File: src/rtl/sntc_ldpc_enc_sched.sv
// ---------------------------------------------------------------------------
// sntc_ldpc_enc_sched
//
// Lets two independent message sources share one LDPC encoder. Each job runs
// through these steps:
//   1. Pick a requester by round-robin and latch its message.
//   2. Pulse enc_clr to the encoder for one cycle.
//   3. Wait a bounded number of cycles for enc_valid.
//   4. Hand the captured codeword back, tagged with the requester id, over a
//      valid/ready handshake.
//
// Optional feature (compile-time macro):
//   SNTC_ENC_SCHED_ERRCNT_EN - adds output err_cnt[15:0]. It is a saturating
//   count of results delivered with out_err=1. Only rstn clears it.
//
// Ports:
//   clk        single clock, rising edge
//   rstn       asynchronous reset, active HIGH (1 = reset)
//   flush      synchronous abort of the current job
//   req_valid  [1:0] per-requester message valid
//   req_ready  [1:0] per-requester accept (one-hot or zero, IDLE only)
//   req_msg0   [NN-MM-1:0] requester 0 message
//   req_msg1   [NN-MM-1:0] requester 1 message
//   enc_msg    [NN-MM-1:0] latched message driven to the encoder
//   enc_clr    one-cycle encoder clear
//   enc_cword  [NN-1:0] encoder codeword
//   enc_valid  encoder codeword-check valid
//   out_valid  result valid
//   out_ready  result accept
//   out_cword  [NN-1:0] captured codeword
//   out_id     requester owning the result
//   out_err    1 = job timed out without enc_valid
//   busy       scheduler not idle
//   err_cnt    [15:0] timed-out result count (macro builds only)
// ---------------------------------------------------------------------------
module sntc_ldpc_enc_sched #(
    parameter int unsigned NN      = 'h000d0,
    parameter int unsigned MM      = 'h000a8,
    parameter int unsigned ENC_LAT = 2,
    parameter int unsigned TIMEOUT = 15
) (
    input  logic             clk,
    input  logic             rstn,
    input  logic             flush,
    input  logic [1:0]       req_valid,
    output logic [1:0]       req_ready,
    input  logic [NN-MM-1:0] req_msg0,
    input  logic [NN-MM-1:0] req_msg1,
    output logic [NN-MM-1:0] enc_msg,
    output logic             enc_clr,
    input  logic [NN-1:0]    enc_cword,
    input  logic             enc_valid,
    output logic             out_valid,
    input  logic             out_ready,
    output logic [NN-1:0]    out_cword,
    output logic             out_id,
    output logic             out_err,
    output logic             busy
`ifdef SNTC_ENC_SCHED_ERRCNT_EN
    ,
    output logic [15:0]      err_cnt
`endif
);

    // The WAIT counter is 8 bits wide, so both bounds are compared at 8 bits.
    localparam logic [7:0] ENC_LAT_C = ENC_LAT[7:0];
    localparam logic [7:0] TIMEOUT_C = TIMEOUT[7:0];

    typedef enum logic [1:0] {
        IDLE,
        CLR,
        WAIT,
        OUT
    } state_t;

    state_t             state_q;
    state_t             state_d;

    logic [NN-MM-1:0]   msg_q;
    logic               id_q;
    logic               rr_q;     // requester that wins a tie
    logic [7:0]         cnt_q;
    logic [NN-1:0]      cw_q;
    logic               err_q;

    logic               grant;
    logic               grant_id;
    logic               capture;
    logic               capture_err;

    // -----------------------------------------------------------------------
    // State register
    // -----------------------------------------------------------------------
    always_ff @(posedge clk or posedge rstn) begin
        if (rstn) begin
            state_q <= IDLE;
        end else begin
            state_q <= state_d;
        end
    end

    // -----------------------------------------------------------------------
    // Next state and control strobes
    // -----------------------------------------------------------------------
    always_comb begin
        state_d     = state_q;
        req_ready   = '0;
        enc_clr     = 1'b0;
        grant       = 1'b0;
        grant_id    = 1'b0;
        capture     = 1'b0;
        capture_err = 1'b0;

        // The clear pulse belongs to the CLR cycle even when that cycle is
        // also being flushed. The encoder gets cleared either way.
        if (state_q == CLR) begin
            enc_clr = 1'b1;
        end

        if (flush) begin
            state_d = IDLE;
        end else begin
            case (state_q)
                IDLE: begin
                    if (|req_valid) begin
                        grant = 1'b1;
                        // Both requesting: the round-robin pointer decides.
                        // Only one requesting: that one wins.
                        grant_id  = (req_valid == 2'b11) ? rr_q : req_valid[1];
                        req_ready = grant_id ? 2'b10 : 2'b01;
                        state_d   = CLR;
                    end
                end
                CLR: begin
                    state_d = WAIT;
                end
                WAIT: begin
                    // enc_valid is ignored until the encoder's minimum
                    // latency has elapsed.
                    if ((cnt_q >= ENC_LAT_C) && enc_valid) begin
                        capture = 1'b1;
                        state_d = OUT;
                    end else if (cnt_q == TIMEOUT_C) begin
                        capture     = 1'b1;
                        capture_err = 1'b1;
                        state_d     = OUT;
                    end
                end
                OUT: begin
                    if (out_ready) begin
                        state_d = IDLE;
                    end
                end
                default: begin
                    state_d = IDLE;
                end
            endcase
        end
    end

    // -----------------------------------------------------------------------
    // Job data: message/id latch, round-robin pointer, wait counter, result
    // -----------------------------------------------------------------------
    always_ff @(posedge clk or posedge rstn) begin
        if (rstn) begin
            msg_q <= '0;
            id_q  <= 1'b0;
            rr_q  <= 1'b0;
            cnt_q <= '0;
            cw_q  <= '0;
            err_q <= 1'b0;
        end else begin
            if (grant) begin
                msg_q <= grant_id ? req_msg1 : req_msg0;
                id_q  <= grant_id;
                rr_q  <= ~grant_id;
            end

            if (flush || (state_q == CLR)) begin
                cnt_q <= '0;
            end else if ((state_q == WAIT) && (cnt_q != 8'hFF)) begin
                cnt_q <= cnt_q + 8'd1;
            end

            if (capture) begin
                cw_q  <= enc_cword;
                err_q <= capture_err;
            end
        end
    end

`ifdef SNTC_ENC_SCHED_ERRCNT_EN
    logic [15:0] err_cnt_q;

    always_ff @(posedge clk or posedge rstn) begin
        if (rstn) begin
            err_cnt_q <= '0;
        end else if ((state_q == OUT) && out_ready && err_q && (err_cnt_q != 16'hFFFF)) begin
            err_cnt_q <= err_cnt_q + 16'd1;
        end
    end

    assign err_cnt = err_cnt_q;
`endif

    // -----------------------------------------------------------------------
    // Outputs
    // -----------------------------------------------------------------------
    assign enc_msg   = msg_q;
    assign out_valid = (state_q == OUT);
    assign out_cword = cw_q;
    assign out_id    = id_q;
    assign out_err   = err_q;
    assign busy      = (state_q != IDLE);

endmodule

File: config.mk
export PLATFORM = ihp-sg13g2
export DESIGN_NAME = sntc_ldpc_enc_sched
export DESIGN_NICKNAME = d
export VERILOG_FILES = /design/src/rtl/sntc_ldpc_enc_sched.sv
export SDC_FILE = /design/constraint.sdc
export NUM_CORES = 1
export LEC_CHECK = 0
export ABC_AREA = 1
export BUFFER_PORTS_ARGS = -buffer_cell sg13g2_buf_2
export CAP_MARGIN = 20
export CORE_ASPECT_RATIO = 1.2
export CORE_MARGIN = 25
export CORE_UTILIZATION = 35
export CTS_BUF_LIST = sg13g2_buf_4 sg13g2_buf_8
export DETAILED_ROUTE_END_ITERATION = 8
export GPL_TIMING_DRIVEN = 0
export HOLD_SLACK_MARGIN = 0.12
export SYNTH_ARGS = -nofsm -noshare
export SYNTH_HDL_FRONTEND = slang
export SYNTH_SLANG_ARGS = --single-unit
File: constraint.sdc
create_clock -name clk -period 12.96 [get_ports clk]
set_input_delay 2.592 -clock clk [delete_from_list [all_inputs] [get_ports clk]]
set_output_delay 2.592 -clock clk [all_outputs]
set_load 0.05 [all_outputs]
* Word level (Yosys, flattened, before mapping)
Index checks and enable logic that the tools add are counted.
** Storage, ports and cells
- Word-level logic and storage cells :: 55
- Register bits after elaboration :: 261
** Operators by class
- Reductions and logical operators :: 8
- Bitwise gates (word level) :: 1
- Equality and inequality tests :: 9
- $add $sub $neg :: 1
- Mux-type cells :: 28
- Order comparisons :: 1
** Operator list (number)
- $mux 40 :: 1
- $mux 2 :: 9
- $mux 8 :: 2
- $mux 1 :: 15
- $add 8x1->8 const B :: 1
- $eq 8x4->1 const B :: 1
- $ge 8x2->1 const B :: 1
- $ne 8x8->1 const B :: 1
- $pmux 2 s4 :: 1
- $eq 2x2->1 const B :: 3
- $ne 4x4->1 const B :: 1
- $reduce_bool 2->1 :: 2
- $ne 3x2->1 const B :: 1
- $ne 3x3->1 const B :: 1
- $reduce_and 3->1 :: 1
- $eq 2x1->1 const B :: 1
- $logic_and 1x1->1 :: 2
- $logic_not 2->1 :: 1
- $reduce_or 2->1 :: 1
- $logic_or 1x1->1 :: 1
- $not 1->1 :: 1

* Depth between registers and ports, before layout
Gate-level depths: netlist of the first run.
- Word-level depth :: 6
- Gate-level depth with buffers :: 11
- Mapped depth without buffers :: 9

* Worst setup path before layout of the first run
No wires, ideal clock.
- Kind :: input port to output port
- Start point :: in flush
- End point :: out req_ready[1]
- Cell stages on the path :: 7
- Slack :: 7077 ps
- Data required time :: 10368 ps
- Arrival time :: 3291 ps
- Path buffers :: 4
- Path through :: buf_2 -> nor2_2 -> inv_1 -> nor2_1 -> buf_4 -> buf_2 -> buf_1
** Between the ends
- Longest elaborated chain between the ends :: 1
** RTL lines
- start: declaration :: RTL line 44 : input logic flush,
- $mux 2 :: RTL line 120 : if (flush) begin
- end: declaration :: RTL line 46 : output logic [1:0] req_ready,
Every way passes these cells.

* Final worst setup path of the first run
- Start point :: in flush
- End point :: out req_ready[0]
The elaborated chain is that of the path after synthesis.

==> out/qor.yml, run 1 <==
min_path:
  hold_path.class: "reg2reg"
  hold_depth: 2
logic_synthesis:
  synth_nets: 1504
  ys_types: 26
  avgSynthCellArea_sq_um: 17.34
  synthCells: 1209
  synthesis.area_sq_mm: 0.02097
  ys_seq_area_frac: 0.6098
  ys_warn_count: 1
  synth-seq-cells: 261
grt:
  grt_max_degree: 9
  grt_pass1_wl_mm: 90.24
  antenna_found_initial: 0
  grt_pass1_vias: 11120
  track_usage: 0.09348
  grt_overflow_total: 0
setup_path:
  cp_slowest_cell: "buf_2"
  startpoint_type: "input pin"
  cp_top_family: "buffers and inverters"
  path_cells: "buf_2 -> nor2_2 -> inv_1 -> a21oi_2 -> inv_2 -> buf_1 -> nor2_2 -> buf_8 -> buf_1 -> buf_2"
  crit_buf_inv: 7
  cp.depth: 10
  critPathArrivalTime_ns: 3.67
  r2r_cells: 13
  cp_max_fo: 8
  cpPeakStageDelay_ns: 0.19
  worst-endpoint-required_ns: 10.37
  end_kind: "output port"
  crit_type: "in2out"
drt:
  ant_nets: 0
  drtIter0Drc: 621
  vias_per_cell: 5.453
  drt-pass1-iter-count: 5
  vias: 10460
  wl_per_cell_um: 33.42
  totalWireLength_mm: 64.10
  drc: 0
clock_tree:
  cts_tree: "done"
  numCtsBuffers: 42
  h-tree-depth: 3
  clkTransAtPathRegs_ns: 0.03
  cts.sinks: 261
  root_buffer: "buf_8"
  hold_buffers: 0
  post-cts-setup-buffers: 0
  clk_path_buf_depth: 3
  insertion_delay_ns: 0.29
  post_cts_resized: 0
timing:
  relSlewSlack: 0.7157
  period_needed_ns: 6.262
  hold_viol: 0
  worst_pin_slew_ns: 0.7127
  drv_fanout: 0
  setup_violations: 0
  fin_crit_sh: 0.4832
  rsz0062_at_grt: "no"
  clock-skew-final_ns: 0.01370
  clock.fmax_ghz: 0.1597
  hold_slack_ns: 0.2870
  setup_tns_ns: 0
  slew_violations: 0
power_and_ir_drop:
  switching_share: 0.3531
  clkPwrFrac: 0.149
  intPower_mw: 2.138
  p_comb_frac: 0.351
  power.switching_mw: 1.168
  peakVddDrop_v: 0.002003
  power_density_mw_per_mm2: 118.5
  finalPower_mw: 3.308
  power_leakage_nw: 2124
  p_seq_frac: 0.500
layout:
  nNetsFinal: 2206
  stdcell_area_sq_mm: 0.02791
  num_antenna_cells: 0
  drive_gt1_frac: 0.3530
  fin_util: 0.4736
  syn2layout_area_growth_pct: 33.09
floorplan:
  die-height_um: 318.1
  dieArea_sq_mm: 0.08699
  nWellTaps: 0
  start_util: 0.3558
  io_pins: 550
  die_w_um: 273.4
  core_sq_mm: 0.05893
  core.rowCount: 70
placement:
  dpl.hpwl_mm: 53.99
  port_buffers: 548
  place.gp.congestion: 0.5946
  postPlaceCellArea_sq_mm: 0.02674
run:
  drv_cap: 0
status:
  outcome: "complete, no violations"
[worst reg2reg max path, stage delays in order (launching register included)]
cell	delay, ns
dfrbpq_1	0.22
nor2_1	0.08
nand2b_1	0.07
o21ai_1	0.19
nand2_2	0.08
nand2_2	0.05
buf_8	0.09
buf_16	0.07
buf_1	0.40
buf_16	0.19
buf_1	0.55
buf_16	0.22
buf_1	0.19
o21ai_1	0.10
[layout by cell type, fill, tap and decap left out]
cell	count
buf_1	114
inv_2	3
nand4_1	4
buf_2	556
buf_4	19
nand2b_1	3
nand2_2	4
buf_16	13
nor3_2	2
nand2b_2	1
a21o_1	2
dfrbpq_1	261
nor2_2	4
nor2b_1	2
buf_8	74
a21oi_1	33
nor2_1	12
nand2_1	288
o21ai_1	213
a22oi_1	30
nor3_1	4
inv_1	254
nand3b_1	1
xor2_1	1
nand3_1	19
a21oi_2	1
[flip-flops by register name, summed over array words and instances, names as in the netlist]
| register | count |
|---|---|
| cnt_q | 8 |
| rr_q | 1 |
| state_q | 2 |
| out_cword | 208 |
| out_err | 1 |
| out_id | 1 |
| enc_msg | 40 |
[kinds of logic after synthesis]
| kind of cell | count (synthesis) | synth area share |
|---|---|---|
| flip-flops | 261 | 0.6098 |
| AO/OA/AOI/OAI | 279 | 0.1239 |
| AND/OR/NAND/NOR | 344 | 0.1250 |
| XOR/XNOR | 1 | 0.0006923 |
| buffers and inverters | 324 | 0.1406 |
[through the flow]
step / instances / worst slack, ns
after global placement: 1757 / 3.765
after detailed placement: 1867 / 6.666
after global routing: 1918 / 6.576
after CTS: 1918 / 6.665
after floorplan: 1209 / 5.752
final: 1918 / 6.698
[power by group through the flow]
stage / sequential (mW) / combinational, mW / clock [mW]
after floorplan: 2.20 / 0.213 / 0
after global placement: 1.68 / 1.15 / 0
after detailed placement: 1.66 / 1.17 / 0
after CTS: 1.66 / 1.17 / 0.496
after global routing: 1.68 / 1.22 / 0.528
final: 1.66 / 1.16 / 0.493
[cells in the mapped netlist, drive strengths merged]
cell	number	share of area
inv	255	0.066
xor2	1	0.00069
a21o	2	0.0012
a21oi	34	0.015
nand3b	1	0.00061
nand4	4	0.0021
nand2	292	0.10
nor2	16	0.0062
nor3	6	0.0033
nand3	19	0.0082
nor2b	2	0.00087
dfrbpq	261	0.61
buf	69	0.074
nand2b	4	0.0020
a22oi	30	0.016
o21ai	213	0.092
[final cells by class]
cell class | count | area [sq um]
multi-input combinational | 624 | 5235
buffer | 69 | 1557
fill | 3509 | 31020
timing repair buffer | 658 | 5770
sequential | 261 | 12790
inverter | 255 | 1392
clock inverter | 2 | 12.70
clock buffer | 49 | 1156
[path summary, 6_finish.rpt]
path | slack, ns | from | endpoint
worst min-delay path | 0.29 | out_cword[62]$_DFFE_PP0P_ | out_cword[62]$_DFFE_PP0P_
max in group asynchronous | 9.28 | rstn | out_cword[70]$_DFFE_PP0P_
worst min register to register | 0.29 | out_cword[62]$_DFFE_PP0P_ | out_cword[62]$_DFFE_PP0P_
worst max-delay path | 6.70 | flush | req_ready[0]
worst max register to register | 10.33 | cnt_q[2]$_DFFE_PP0P_ | out_cword[129]$_DFFE_PP0P_
min in group asynchronous | 2.93 | rstn | out_cword[187]$_DFFE_PP0P_
[routing by layer]
metal | GRT usage | wire (um)
Metal2 | 0.2257 | 32620
Metal4 | 0.004086 | 2176
Metal5 | 0 | 5
Metal3 | 0.1510 | 29300
No activity file was read; power rests on OpenSTA's default activity.
==> inputs of run 2 (changes only) <==
--- a/config.mk
+++ b/config.mk
@@ -5,7 +5,7 @@
 export SDC_FILE = /design/constraint.sdc
 export NUM_CORES = 1
 export LEC_CHECK = 0
-export ABC_AREA = 1
+export ABC_AREA = 0
 export BUFFER_PORTS_ARGS = -buffer_cell sg13g2_buf_2
 export CAP_MARGIN = 20
 export CORE_ASPECT_RATIO = 1.2
==> constraint.sdc (replaced) <==
create_clock -name clk -period 6 [get_ports clk]
set_input_delay 1.2 -clock clk [delete_from_list [all_inputs] [get_ports clk]]
set_output_delay 1.2 -clock clk [all_outputs]
set_load 0.05 [all_outputs]
==> run 2 against run 1 <==
  * Worst setup slack worse by 4.1 ns
  * Sequential share of layout area up 2.3 points
  * Non-clock buffer count is 56 lower
  * Area after synthesis is 5.2% lower
  * Via count shrank 26%
  * Sequential cell count is the same
  * Combinational power grew 22%
  * Sequential power increased by 82%
  * Clock power increased by 120%
  * Die area fell by 4.4%
  * Largest cell class unchanged
  * Highest routed layer is now Metal4
==> out/qor.yml, run 2 <==
setup_path:
  r2r-start: "state_q[1]$_DFFE_PP0P_"
  worst-endpoint-required_ns: 4.80  # -5.57 ns
  end_kind: "output port"
  rr_endpoint: "out_cword[93]$_DFFE_PP0P_"
  critPathArrivalTime_ns: 2.23  # -1.44 ns
  r2r_cells: 12  # -1
  startpoint_type: "input pin"
  worst-r2r-setup-slack_ns: 3.25  # -7.08 ns
  crit_type: "in2out"
  cp_max_fo: 8  # unchanged
logic_synthesis:
  avgSynthCellArea_sq_um: 28.84  # +66%
  netlist_top_cells_area: "dfrbpq_1, mux2_1, buf_16, buf_8, o21ai_1"
  synthesis.area_sq_mm: 0.01987  # -5.2%
  synth_area_leader_cell: "dfrbpq_1"
  synth-seq-cells: 261  # unchanged
  yosysTopAreaCellShare: 0.6435  # +0.03371
  synth_ff_type: "dfrbpq_1"
  yosysMostFrequentCell: "mux2_1"
  ys_seq_area_frac: 0.6435  # +0.03371
  ys_top_cells_by_count: "mux2_1, dfrbpq_1, o21ai_1"
  synthCells: 689  # -43%
  ys_types: 31  # +19%
  synth_nets: 984  # -35%
  ys_warn_count: 1  # unchanged
timing:
  clock-skew-final_ns: 0.01093  # -0.002767 ns
  fin_crit_sh: 0.5719
  slew_violations: 0  # unchanged
  hold_viol: 0  # unchanged
  relSlewSlack: 0.7396  # +0.02388
  setup_violations: 0  # unchanged
  clock.fmax_ghz: 0.2914
  rsz0062_at_grt: "no"
  period_needed_ns: 3.432
  drv_fanout: 0  # unchanged
  worst_pin_slew_ns: 0.6528  # -0.05989 ns
drt:
  vias: 7780  # -26%
  totalWireLength_mm: 55.86  # -13%
  wl_per_cell_um: 40.89  # +22%
  metal2_length_mm: 29.68  # -9.0%
  dr_wl_metal4_um: 544  # -75%
  drt-pass1-iter-count: 4  # -1
  vias_per_cell: 5.695  # +4.4%
  drc: 0  # unchanged
  drtIter0Drc: 467  # -25%
  wl_metal3_mm: 25.64  # -12%
  ant_nets: 0  # unchanged
placement:
  place.gp.congestion: 0.6116  # +2.9%
  dpl.hpwl_mm: 47.20  # -13%
  postPlaceCellArea_sq_mm: 0.02541  # -5.0%
  port_buffers: 548  # unchanged
clock_tree:
  cts.sinks: 261  # unchanged
  clk_path_buf_depth: 3  # unchanged
  post_cts_resized: 0  # unchanged
  h-tree-depth: 3  # unchanged
  post-cts-setup-buffers: 0  # unchanged
  cts_tree: "done"
  root_buffer: "buf_8"
  hold_buffers: 0  # unchanged
  insertion_delay_ns: 0.28  # about the same
  clkTransAtPathRegs_ns: 0.03  # about the same
  numCtsBuffers: 42  # unchanged
layout:
  final_cell_mix: "buf_2, mux2_1, dfrbpq_1"
  mostFrequentLayoutCell: "buf_2"
  stdcell_area_sq_mm: 0.02659  # -4.7%
  largest_register_ffs: 208  # unchanged
  fillers: 3150  # -10%
  multi_input_area_sq_mm: 0.005875  # +12%
  fin_util: 0.4769  # +0.003315
  regArea_sq_mm: 0.01279  # unchanged
  num_antenna_cells: 0  # unchanged
  nNetsFinal: 1655  # -25%
  drive_gt1_frac: 0.4678  # +0.1148
  syn2layout_area_growth_pct: 33.84
min_path:
  hold_depth: 2  # unchanged
  hold_path.class: "reg2reg"
  worstHoldEndpoint: "out_err$_DFFE_PP0P_"
  worstHoldStart: "out_err$_DFFE_PP0P_"
power_and_ir_drop:
  finalPower_mw: 5.499  # +66%
  peakVddDrop_v: 0.001883  # -6.0%
  p_comb_frac: 0.258  # -0.093
  power_density_mw_per_mm2: 206.8  # +74%
  power.switching_mw: 1.511  # +29%
  switching_share: 0.2747  # -0.07834
  clkPwrFrac: 0.193  # +0.044
  intPower_mw: 3.986  # +86%
  power_leakage_nw: 2030  # -4.4%
  p_seq_frac: 0.549  # +0.049
grt:
  track_usage: 0.08466  # -0.008820
  grt_overflow_total: 0  # unchanged
  antenna_found_initial: 0  # unchanged
  grt_pass1_wl_mm: 76.81  # -15%
  grt_max_degree: 9  # unchanged
  grt_pass1_vias: 8662  # -22%
floorplan:
  start_util: 0.3563  # +0.0004733
  nWellTaps: 0  # unchanged
  io_pins: 550  # unchanged
  die-height_um: 311.0  # -2.2%
  dieArea_sq_mm: 0.08320  # -4.4%
  core_sq_mm: 0.05577  # -5.4%
  core.rowCount: 68  # -2.9%
  die_w_um: 267.5  # -2.2%
status:
  outcome: "complete, no violations"
run:
  drv_cap: 0  # unchanged
## run 2: cell count changes after synthesis, moves of 24 or more
cell,delta
nand2_1,-278
mux2_1,+270
inv_1,-239
a21oi_1,-24
a22oi_1,-29
o21ai_1,-187
## run 2: kinds of logic (layout without fill, tap and decap cells)
family                 count (synthesis)  count (layout)  share of synthesized area
and+or+nand+nor                       49              49                    0.02338
AOI/OAI and AO/OA                     50              50                    0.02575
DFF                                  261             261                     0.6435
buffers and inverters                 59             736                    0.06082
muxes                                270             270                     0.2466
## run 2: per-layer routing
metal	GRT usage	vias to the layer above	share of wire
Metal3	0.1402	63	0.46
Metal1	-	4003	-
Metal5	0	-	0
Metal2	0.2046	3714	0.53
Metal4	0	0	0.0097
## run 2: worst max-delay path by stage
stage,end,from,depth (start not counted)
2_1_floorplan,cnt_q[0]$_DFFE_PP0P_,rstn,1
3_3_place_gp,out_cword[29]$_DFFE_PP0P_,rstn,2
5_1_grt,out_cword[93]$_DFFE_PP0P_,flush,11
6_report,req_ready[1],flush,9
3_5_place_dp,out_cword[94]$_DFFE_PP0P_,flush,11
4_1_cts,out_cword[93]$_DFFE_PP0P_,flush,11
## run 2: power by group through the flow
stage	clock network, mW	registers [mW]	logic (mW)
4_1_cts	1.08	3.02	1.43
5_1_grt	1.14	3.05	1.48
2_1_floorplan	0	3.69	0.293
6_report	1.06	3.02	1.42
3_3_place_gp	0	3.09	1.41
3_5_place_dp	0	3.04	1.43
## run 2: final cells by class
class / instances / share of cell area
Inverter: 15 / 0.003138
Buffer: 44 / 0.04230
Timing Repair Buffer: 627 / 0.2085
Sequential cell: 261 / 0.4808
Clock buffer: 50 / 0.04435
Multi-Input combinational cell: 369 / 0.2209
## run 2: metrics by stage
stage               hold slack [ns]  cells  setup WS, ns  TNS, ns
floorplan                    0.2814    689        0.1836        0
global placement             0.2795   1237        -1.610  -389.73
detailed placement           0.2797   1316         2.224        0
CTS                          0.2931   1366         2.534        0
global route                 0.3101   1366         2.431        0
finish                       0.2914   1366         2.568        0
## run 2: critical path, stage by stage
cell,delay (ns)
buf_2,0.09
nor3_1,0.14
nand3_1,0.11
buf_2,0.13
buf_1,0.12
buf_1,0.17
inv_1,0.05
buf_1,0.07
buf_2,0.14
==> inputs of run 3 (changes only) <==
==> constraint.sdc (replaced) <==
create_clock -name clk -period 2.8 [get_ports clk]
set_input_delay 0.56 -clock clk [delete_from_list [all_inputs] [get_ports clk]]
set_output_delay 0.56 -clock clk [all_outputs]
set_load 0.05 [all_outputs]
==> run 3 against run 2 <==
  * Global-route usage rose by 0.057 points
  * Via count increased by 0.59%
  * Worst setup slack worse by 2.3 ns
  * First-iteration DRC count down 23%
  * Cell count is the same
  * Sequential share of layout area hardly changed
  * Utilization is essentially flat
  * Count of clock-buffer cells in the layout is 1 lower
  * Sequential cell count unchanged
  * Non-clock buffer count fell by 1
  * Power up 110%
==> out/qor.yml, run 3 (synthesis gave the netlist of run 2 again) <==
status:
  outcome: "complete, no violations"
min_path:
  worstHoldStart: "out_err$_DFFE_PP0P_"
  hold_path.class: "reg2reg"
layout:
  fillers: 3124  # -0.83%
  regArea_sq_mm: 0.01279  # unchanged
  fin_util: 0.4767  # about the same
  mostFrequentLayoutCell: "buf_2"
  syn2layout_area_growth_pct: 33.79  # about the same
  multi_input_area_sq_mm: 0.005875  # unchanged
  largest_register_ffs: 208  # unchanged
  nNetsFinal: 1654  # -0.060%
  post_layout_nonfiller_instances: 1366  # unchanged
  num_antenna_cells: 0  # unchanged
  drive_gt1_frac: 0.4693  # +0.001464
  final_cell_mix: "buf_2, mux2_1, dfrbpq_1"
timing:
  relSlewSlack: 0.7799  # +0.04025
  hold_viol: 0  # unchanged
  fin_crit_sh: 0.8905
  period_needed_ns: 2.493
  clock.fmax_ghz: 0.4011
  worst_pin_slew_ns: 0.5519  # -0.1009 ns
  clock-skew-final_ns: 0.006266  # -0.004665 ns
  rsz0062_at_grt: "no"
  drv_fanout: 0  # unchanged
  setup_violations: 0  # unchanged
  slew_violations: 0  # unchanged
grt:
  track_usage: 0.08523  # +0.0005665
  grt_pass1_vias: 8760  # +1.1%
  grt_overflow_total: 0  # unchanged
  antenna_found_initial: 0  # unchanged
  grt_pass1_wl_mm: 77.41  # +0.78%
  grt_max_degree: 9  # unchanged
placement:
  place.gp.congestion: 0.5997  # -1.9%
  dpl.cell_count: 1315  # -0.076%
  port_buffers: 548  # unchanged
  dpl.hpwl_mm: 47.03  # -0.35%
drt:
  wl_metal3_mm: 25.69  # +0.21%
  top_layer_used: "Metal5"
  ant_nets: 0  # unchanged
  drtIter0Drc: 361  # -23%
  vias: 7826  # +0.59%
  drc: 0  # unchanged
  drt-pass1-iter-count: 4  # unchanged
  metal2_length_mm: 29.58  # -0.32%
  vias_per_cell: 5.729  # +0.59%
  dr_wl_metal4_um: 643  # +18%
  totalWireLength_mm: 55.93  # +0.12%
  wl_per_cell_um: 40.94  # +0.12%
clock_tree:
  post-cts-setup-buffers: 0  # unchanged
  clk_path_buf_depth: 3  # unchanged
  cts_tree: "done"
  h-tree-depth: 3  # unchanged
  insertion_delay_ns: 0.28  # about the same
  numCtsBuffers: 42  # unchanged
  root_buffer: "buf_8"
  clkTransAtPathRegs_ns: 0.03  # about the same
  cts.sinks: 261  # unchanged
setup_path:
  crit_buf_inv: 8  # +1
  startpoint_type: "register"
  critPathArrivalTime_ns: 2.66  # +0.43 ns
  worst-endpoint-required_ns: 2.96  # -1.84 ns
  cp_slowest_cell: "buf_1"
  end_kind: "register"
  cp_max_fo: 8  # unchanged
  cpPeakStageDelay_ns: 0.43  # +0.26 ns
  crit_top_cell: "buf_16"
  crit_type: "reg2reg"
  path_cells: "buf_8 -> nor2b_1 -> buf_4 -> nand2_1 -> a21oi_2 -> buf_16 -> buf_1 -> buf_16 -> buf_2 -> buf_16 -> buf_1 -> mux2_1"
  r2r_cells: 12  # unchanged
  rr_endpoint: "out_cword[165]$_DFFE_PP0P_"
  worst-r2r-setup-slack_ns: 0.31  # -2.94 ns
  cp-startpoint: "state_q[1]$_DFFE_PP0P_"
  cp_top_family: "buffers and inverters"
  r2r-start: "state_q[1]$_DFFE_PP0P_"
  cp.depth: 12  # +3
  endpoint: "out_cword[165]$_DFFE_PP0P_"
floorplan:
  io_pins: 550  # unchanged
  core_sq_mm: 0.05577  # unchanged
  start_util: 0.3563  # unchanged
  dieArea_sq_mm: 0.08320  # unchanged
  core.rowCount: 68  # unchanged
  nWellTaps: 0  # unchanged
  die-height_um: 311.0  # unchanged
  die_w_um: 267.5  # unchanged
run:
  drv_cap: 0  # unchanged
power_and_ir_drop:
  power_density_mw_per_mm2: 442.4  # +110%
  power_leakage_nw: 2039  # +0.43%
  peakVddDrop_v: 0.004190  # +120%
## run 3: cell types whose count changed in the layout (fill, tap and decap cells not counted), sizes merged
| cell | before | now |
|---|---|---|
| inv | 15 | 17 |
| buf | 721 | 719 |
## run 3: area by class of cell
type,instances,area share
Buffer,44,0.04232
Clock buffer,49,0.04348
Clock inverter,2,0.0004778
Inverter,15,0.003344
Multi-Input combinational cell,369,0.2210
Sequential cell,261,0.4810
Timing Repair Buffer,626,0.2084
## run 3: report_power, final
part | internal, mW | switching [mW]
logic | 1.02 | 2.01
registers | 6.20 | 0.273
clock network | 1.29 | 0.956
## run 3: worst min path at each step
stage               slack, ns                    to  cells after the start
global placement         0.28   out_err$_DFFE_PP0P_                      2
detailed placement       0.28   out_err$_DFFE_PP0P_                      2
finish                   0.29   out_err$_DFFE_PP0P_                      2
CTS                      0.29   out_err$_DFFE_PP0P_                      2
floorplan                0.28  cnt_q[7]$_DFFE_PP0P_                      2
global route             0.32   out_err$_DFFE_PP0P_                      2
## run 3: worst register-to-register path: stages (launching register included)
cell,delay [ns]
dfrbpq_1,0.19
buf_8,0.08
nor2b_1,0.10
buf_4,0.12
nand2_1,0.09
a21oi_2,0.12
buf_16,0.10
buf_1,0.43
buf_16,0.20
buf_2,0.30
buf_16,0.16
buf_1,0.25
mux2_1,0.22
## run 3: repair_timing
action	in CTS	in global routing
hold buffers	0	0
hold endpoints to repair	0	0
setup endpoints to repair	33	0
resized for setup	1	0
## run 3: layer usage
metal | global-route usage | up-vias
Metal5 | 0 | -
Metal4 | 0 | 3
Metal3 | 0.1413 | 79
Metal2 | 0.2057 | 3740
Metal1 | - | 4004
## run 3: per-stage QoR
stage / setup WS (ns) / power (mW) / TNS (ns) / hold slack [ns] / instance area [sq um]
global placement: 0.2096 / 9.555 / 0 / 0.2770 / 24850
floorplan: 0.8867 / 8.471 / 0 / 0.2814 / 19870
detailed placement: -0.3079 / 9.591 / -14.71 / 0.2843 / 25410
finish: 0.3066 / 11.76 / 0 / 0.2884 / 26580
global route: 0.05868 / 12.17 / 0 / 0.3158 / 26580
CTS: 0.1921 / 11.84 / 0 / 0.2941 / 26580
